<file path="config.mk">
export PLATFORM = asap7
export DESIGN_NAME = alu_share_arbiter
export DESIGN_NICKNAME = d
export VERILOG_FILES = /design/src/rtl/alu_share_arbiter_pkg.sv /design/src/rtl/alu_share_arbiter_rr_arb2.sv /design/src/rtl/alu_share_arbiter.sv
export SDC_FILE = /design/constraint.sdc
export NUM_CORES = 1
export LEC_CHECK = 0
export ABC_CLOCK_PERIOD_IN_PS = 240
export BUFFER_PORTS_ARGS = -buffer_cell BUFx2_ASAP7_75t_R
export CELL_PAD_IN_SITES_DETAIL_PLACEMENT = 0
export CELL_PAD_IN_SITES_GLOBAL_PLACEMENT = 2
export CORE_MARGIN = 1.2
export CORE_UTILIZATION = 33
export CORNER = BC
export DETAILED_ROUTE_END_ITERATION = 10
export GPL_ROUTABILITY_DRIVEN = 0
export PLACE_DENSITY = 0.94
export SYNTH_ARGS = -nofsm -noshare
export SYNTH_HDL_FRONTEND = slang
export SYNTH_SLANG_ARGS = --single-unit
</file>
<file path="constraint.sdc">
# times in ps, capacitances in fF
create_clock -name clk -period 240 [get_ports clk]
set_input_delay 24 -clock clk [delete_from_list [all_inputs] [get_ports clk]]
set_output_delay 24 -clock clk [all_outputs]
set_load 3 [all_outputs]
</file>
<file path="src/rtl/alu_share_arbiter_pkg.sv">
// Shared types and constants for the two-requester ALU sharing block.
package alu_share_arbiter_pkg;

  // Controller states: wait for a command, drive the ALU, hold the response.
  typedef enum logic [1:0] {
    IDLE = 2'd0,
    EXEC = 2'd1,
    RESP = 2'd2
  } state_t;

  // Bit positions inside the 4-bit status vector {log, err, under, over}.
  localparam int OVER  = 0;
  localparam int UNDER = 1;
  localparam int ERR   = 2;
  localparam int LOG   = 3;

  // Opcodes understood by the shared ALU; anything above LT raises err.
  localparam logic [3:0] ADD = 4'd0;
  localparam logic [3:0] SUB = 4'd1;
  localparam logic [3:0] SHL = 4'd2;
  localparam logic [3:0] SHR = 4'd3;
  localparam logic [3:0] EQ  = 4'd4;
  localparam logic [3:0] GT  = 4'd5;
  localparam logic [3:0] LT  = 4'd6;

endpackage

</file>
<file path="src/rtl/alu_share_arbiter_rr_arb2.sv">
// Two-input round-robin grant selection with the last-grant history bit.
module rr_arb2 (
  input  logic       clk,
  input  logic       rst_n,
  input  logic [1:0] i_req,
  input  logic       i_update,
  output logic       o_any,
  output logic       o_winner
);

  logic r_last;

  // Winner: a lone requester wins; on contention the one not served last wins.
  always_comb begin
    o_any    = |i_req;
    o_winner = i_req[1];
    if (i_req == 2'b11) begin
      o_winner = ~r_last;
    end
  end

  // History bit starts at 1 so requester 0 wins the first contention.
  always_ff @(posedge clk or negedge rst_n) begin
    if (!rst_n) begin
      r_last <= 1'b1;
    end else if (i_update) begin
      r_last <= o_winner;
    end
  end

endmodule

</file>
<file path="src/rtl/alu_share_arbiter.sv">
// Shares one external combinational ALU between two valid/ready requesters.
//
// Handshake rule (all channels): a transfer happens on a rising edge where
// valid and ready are both high. Command ready is only offered in IDLE and
// only to the arbitration winner; response valid is only raised in RESP and
// only towards the requester that owns the in-flight operation.
module alu_share_arbiter
  import alu_share_arbiter_pkg::*;
#(
  parameter int N     = 12,
  parameter int CNT_W = 8
) (
  input  logic             clk,
  input  logic             rst_n,
  input  logic             req0_valid,
  output logic             req0_ready,
  input  logic [N-1:0]     req0_op1,
  input  logic [N-1:0]     req0_op2,
  input  logic [3:0]       req0_cmd,
  input  logic             req1_valid,
  output logic             req1_ready,
  input  logic [N-1:0]     req1_op1,
  input  logic [N-1:0]     req1_op2,
  input  logic [3:0]       req1_cmd,
  output logic             resp0_valid,
  input  logic             resp0_ready,
  output logic             resp1_valid,
  input  logic             resp1_ready,
  output logic [N-1:0]     resp_data,
  output logic [3:0]       resp_flags,
  output logic [N-1:0]     alu_op1,
  output logic [N-1:0]     alu_op2,
  output logic [3:0]       alu_cmd,
  input  logic [N-1:0]     alu_out,
  input  logic [3:0]       alu_flags,
  output logic             busy,
  output logic [CNT_W-1:0] err_cnt
);

  state_t           r_state;
  state_t           w_next;
  logic [N-1:0]     r_op1;
  logic [N-1:0]     r_op2;
  logic [3:0]       r_cmd;
  logic             r_owner;
  logic [N-1:0]     r_data;
  logic [3:0]       r_flags;
  logic [CNT_W-1:0] r_err_cnt;

  logic w_any;
  logic w_winner;
  logic w_accept;
  logic w_resp_hs;

  rr_arb2 u_arb (
    .clk      (clk),
    .rst_n    (rst_n),
    .i_req    ({req1_valid, req0_valid}),
    .i_update (w_accept),
    .o_any    (w_any),
    .o_winner (w_winner)
  );

  // Command acceptance and response completion strobes; ready is held low while in reset.
  always_comb begin
    w_accept   = (r_state == IDLE) && rst_n && w_any;
    req0_ready = w_accept && !w_winner;
    req1_ready = w_accept && w_winner;
    w_resp_hs  = (r_state == RESP) && (r_owner ? resp1_ready : resp0_ready);
  end

  // Next-state logic.
  always_comb begin
    w_next = r_state;
    case (r_state)
      IDLE:    if (w_accept) w_next = EXEC;
      EXEC:    w_next = RESP;
      RESP:    if (w_resp_hs) w_next = IDLE;
      default: w_next = IDLE;
    endcase
  end

  // State register.
  always_ff @(posedge clk or negedge rst_n) begin
    if (!rst_n) begin
      r_state <= IDLE;
    end else begin
      r_state <= w_next;
    end
  end

  // Operand latch on accept; operands keep driving the ALU until the next accept.
  always_ff @(posedge clk or negedge rst_n) begin
    if (!rst_n) begin
      r_op1   <= '0;
      r_op2   <= '0;
      r_cmd   <= '0;
      r_owner <= 1'b0;
    end else if (w_accept) begin
      r_op1   <= w_winner ? req1_op1 : req0_op1;
      r_op2   <= w_winner ? req1_op2 : req0_op2;
      r_cmd   <= w_winner ? req1_cmd : req0_cmd;
      r_owner <= w_winner;
    end
  end

  // Result capture and saturating error count at the end of EXEC.
  always_ff @(posedge clk or negedge rst_n) begin
    if (!rst_n) begin
      r_data    <= '0;
      r_flags   <= '0;
      r_err_cnt <= '0;
    end else if (r_state == EXEC) begin
      r_data  <= alu_out;
      r_flags <= alu_flags;
      if (alu_flags[ERR] && (r_err_cnt != {CNT_W{1'b1}})) begin
        r_err_cnt <= r_err_cnt + 1'b1;
      end
    end
  end

  // Output mapping.
  always_comb begin
    alu_op1     = r_op1;
    alu_op2     = r_op2;
    alu_cmd     = r_cmd;
    resp_data   = r_data;
    resp_flags  = r_flags;
    resp0_valid = (r_state == RESP) && !r_owner;
    resp1_valid = (r_state == RESP) && r_owner;
    busy        = (r_state != IDLE);
    err_cnt     = r_err_cnt;
  end

endmodule

</file>
Word level (Yosys, flattened, before mapping)
Index checks and enable logic that the tools add are counted.
{"block": "word_totals", "register_bits": 56, "input_bits": 78, "output_inout_bits": 57}
{"block": "op_classes", "n_addsub": 1, "n_eq_ne": 6, "mux": 8, "bitwise_logic": 1, "n_reduce_logical": 15}
{"op": "12-bit two-way mux", "n": 2}
{"op": "8-bit by 1-bit adder with 8-bit output (second input constant)", "n": 1}
{"op": "1-bit logical AND", "n": 8}
{"op": "8-bit inequality test (second input constant)", "n": 1}
{"op": "2-bit case mux with 3 select lines", "n": 1}
{"op": "2-bit == test (second input constant)", "n": 2}
{"op": "2-bit two-way mux", "n": 2}
{"op": "4-bit two-way mux", "n": 1}
{"op": "2-bit AND reduction", "n": 2}
{"op": "2-bit by 1-bit == test with 1-bit output (second input constant)", "n": 1}
{"op": "1-bit zero test", "n": 2}
{"op": "2-bit zero test", "n": 1}
{"op": "1-bit two-way mux", "n": 2}
{"op": "2-bit by 1-bit inequality test with 1-bit output (second input constant)", "n": 1}
{"op": "2-bit inequality test (second input constant)", "n": 1}
{"op": "2-bit nonzero test", "n": 1}
{"op": "2-bit OR reduction", "n": 1}
{"op": "1-bit inverter", "n": 1}

Depth between registers and ports, before layout
{"block": "depth", "word_depth": 5, "ltp_mapped": 6, "ltp_nobuf": 4}

By module
From an unflattened synthesis, not the netlist that was laid out.
{"block": "hier_totals", "hier_cells": 322, "area_unflattened_um2": 42.734}
{"mod": "alu_share_arbiter", "instances": 1, "cells_per_inst": 315, "area_each_um2": 41.845, "seq_area_each_um2": 20.849}
{"mod": "rr_arb2", "instances": 1, "cells_per_inst": 7, "area_each_um2": 0.889, "seq_area_each_um2": 0.379}

Least setup slack after synthesis
OpenSTA, ideal clock, no wires.
{"block": "synth_timing", "path_type": "reg2reg", "start": "register r_state[0]", "end": "register r_op1[0] (netlist: alu_op1[0])", "t_arrival_ps": 158.3, "t_required_ps": 234.1, "slack_ps": 75.8, "stages_incl_launch_ff": 7, "period_less_slack_ps": 164.2, "cell_sequence": "DFFASRHQNx1 > BUFx6f > AND3x2 > OA211x2 > BUFx6f > BUFx12f > AO222x2"}
{"block": "synth_via", "elab_chain_len": 3}
{"element": "start: declaration", "line_no": "alu_share_arbiter.sv:40", "text": "state_t r_state;"}
{"element": "start signal: assignment", "line_no": "alu_share_arbiter.sv:88", "text": "r_state <= w_next;"}
{"element": "2-bit zero test", "line_no": "alu_share_arbiter.sv:66", "text": "w_accept = (r_state == IDLE) && rst_n && w_any;"}
{"element": "1-bit logical AND (2 in series)", "line_no": "alu_share_arbiter.sv:66"}
{"element": "end signal: assignment", "line_no": "alu_share_arbiter.sv:100", "text": "r_op1 <= w_winner ? req1_op1 : req0_op1;"}
{"element": "end: declaration", "line_no": "alu_share_arbiter.sv:42", "text": "logic [N-1:0] r_op1;"}
No other way between the ends.
A chain may end at the register's enable or synchronous reset.

Final worst setup path
{"block": "layout_timing", "start": "register r_state[1]", "end": "output req1_ready"}
{"block": "layout_via", "elab_chain_len": 4}
{"element": "2-bit zero test", "line_no": "alu_share_arbiter.sv:66"}
{"element": "1-bit logical AND (2 in series)", "line_no": "alu_share_arbiter.sv:66"}
{"element": "1-bit logical AND", "line_no": "alu_share_arbiter.sv:68", "text": "req1_ready = w_accept && w_winner;"}
{"element": "end: declaration", "line_no": "alu_share_arbiter.sv:21", "text": "output logic req1_ready,"}
No other way between the ends.

==> metrics.yaml <==
status: "finished clean"
dieArea_um2: 169.4
drive_gt1_share_pct: 54.56
ios: 135
crit-reg2reg-launch: "r_state[1]$_DFFE_PN0P_"
critical_path.top_delay_family: "flip-flops"
ir_worst_vdd_uv: 10690
die_h_um: 13.02
ys_async_sr_fraction_pct: 100.0
worst_path_max_delay_cell: "DFFASRHQNx1"
min_to: "alu_op1[7]$_DFFE_PN0P_"
syn_avg_cell_area_um2: 0.1631
clk_pin_slew_ps: 40
clockBufferDepth: 2
drt-vias-per-instance: 5.624
routedWlPerCell_um: 1.631
n_antenna_cell: 0
cts_resized: 0
drt-initial-drc-count: 74
timing.slew.headroom_pct: 61.63
crit_chain: "AND3x2 > OA211x2 > BUFx2"
post-route-period-util_pct: 95.05
grt_pass1_vias: 3220
drc: 0
area_growth_pct: 54.96
synth-main-ff-cell: "DFFASRHQNx1"
crit_start: "r_state[1]$_DFFE_PN0P_"
grt_pass1_wl_um: 1497
yosys-top-cells-area: "DFFASRHQNx1, AO222x2, INVx1, NOR2x1, AO21x1"
core_um2: 108.0
finClkSkew_ps: 5.260
grt-ovfl-total: 0
synth_area_um2: 37.19
arrival_ps: 204
final_area_um2: 57.63
holdPathStages: 3
synth-seq-cells: 56
rsz0062_at_grt: "no"
clock_latency_ps: 45
cts.sinks: 56
dpl_cell_area_um2: 50.39
ff2ff_setup_slack_ps: 44
yosysMostFrequentCell: "INVx1"
finalNetCount: 581
final_antenna_net_count: 0
synthCells: 228
path_buf_inv: 1
yosysSeqAreaShare_pct: 57.08
first_pass_iters: 2
place_ws_ps: 63.63
slew_violations: 0
yosys_warnings: 1
tightest_slew_ps: 122.8
p_per_area_nw_per_um2: 32260
cts_tree: "built"
ff2ff_path_depth: 5
start_util_pct: 34.43
cp_num_cells: 3
p_leak_nw: 25.14
hpwl_um: 689.7
grt_max_degree: 57
postCtsSetupBuffers: 0
hold_class: "primary input to flip-flop"
setup_viol: 0
crit_type: "flip-flop to output pin"
portBuffers: 134
rows: 38
synth_top_cell_by_area: "DFFASRHQNx1"
max_freq_ghz: 4.384
min-delay-start: "req0_op1[7]"
min_period_ps: 228.1
vias: 3262
cts-buffers-inserted: 5
track_usage_pct: 6.849
worstPathRequired_ps: 216
tns_ps: 0
routed_wl_um: 946
htree_levels: 2
path_max_fanout: 29
critPathLaunchType: "flip-flop"
max_stage_delay_ps: 54
drv_cap: 0
ys_top_cells_by_count: "INVx1, DFFASRHQNx1, AO222x2, NOR2x1, AO21x1"
end_kind: "output pin"
cts_root_buffer: "BUFx2"
chipWidth_um: 13.02
synth_cell_type_count: 26
setup_slack_ps: 11.89
hold_viol: 0
yosysTopAreaCellShare_pct: 57.08
rr_endpoint: "alu_op2[7]$_DFFE_PN0P_"
## cell families (layout without fill, tap and decap cells)
logic type,Yosys count,in the layout,synth area share (%)
flops,56,56,57.08
xor+xnor,3,3,1.294
other cells,1,56,0.1176
simple gates,41,41,9.957
compound gates,55,55,20.34
buf+inv,72,293,11.21
## per-stage QoR
stage,utilization [%],hold slack (ps),total power [W],cells
after global routing,53.35,0.8792,0.001931,580
after CTS,53.35,2.513,0.001872,580
after floorplan,-,-1.792,0.001328,283
after detailed placement,46.64,38.76,0.001578,483
after global placement,46.64,38.36,0.001572,483
final,53.35,4.444,0.001859,580
## state kept, by name, indices dropped and copies added, names as in the netlist
register and count:
u_arb.r_last 1, alu_op2 12, alu_op1 12, resp_data 12, err_cnt 8, r_state 2, r_owner 1, resp_flags 4
alu_cmd 4
## worst min-delay path, cell delays in order
cell and delay (ps):
BUFx2 10, AO222x2 19, BUFx2 12
## final cells by class
cell class,count,area [um2]
fillers,581,50.40
flip-flops and latches,56,21.23
repair buffers,227,16.66
multi-input cells,99,11.75
inverters,58,2.566
tie cells,56,2.449
well taps,76,2.216
clock buffers,6,0.5978
clock inverters,2,0.1604
## how the worst max path moves through the flow
| stage | endpoint | slack [ps] |
|---|---|---|
| 2_1_floorplan | alu_op1[0]$_DFFE_PN0P_ | 76 |
| 3_3_place_gp | resp_data[1]$_DFFE_PN0P_ | 65 |
| 3_5_place_dp | resp_data[8]$_DFFE_PN0P_ | 64 |
| 4_1_cts | req1_ready | 10 |
| 5_1_grt | req1_ready | 2 |
| 6_report | req1_ready | 12 |
## per-layer routing
| layer | GRT usage (%) | routed length (um) | vias up |
|---|---|---|---|
| M1 | - | - | 1268 |
| M2 | 13.92 | 324 | 1686 |
| M3 | 12.49 | 405 | 245 |
| M4 | 5.338 | 162 | 63 |
| M5 | 2.283 | 54 | 0 |
| M6 | 0 | 0 | 0 |
| M7 | 0 | 0 | - |
## report_power, final
group | total (W) | switching, W | internal, W
Sequential | 0.000692 | 0.000107 | 0.000584
Clock | 0.000178 | 0.000115 | 0.0000629
Combinational | 0.000989 | 0.000482 | 0.000507
## layout by cell type (no fill, tap or decap), drive strengths merged
cell,Yosys,final
AND2,1,1
AND3,5,5
AND4,2,2
AO21,16,16
AO222,28,28
AOI21,3,3
AOI22,1,1
BUF,14,233
DFFASRHQN,56,56
INV,58,60
NAND2,3,3
NOR2,19,19
OA21,3,3
OA211,1,1
OAI21,3,3
OR2,2,2
OR3,5,5
OR4,3,3
OR5,1,1
TIEHI,1,56
XNOR2,3,3
## timing repair
item,CTS,global route
hold buffers,89,0
endpoints found under the setup margin,0,0
hold endpoints to repair,45,0
No activity file was read; power rests on OpenSTA's default activity.
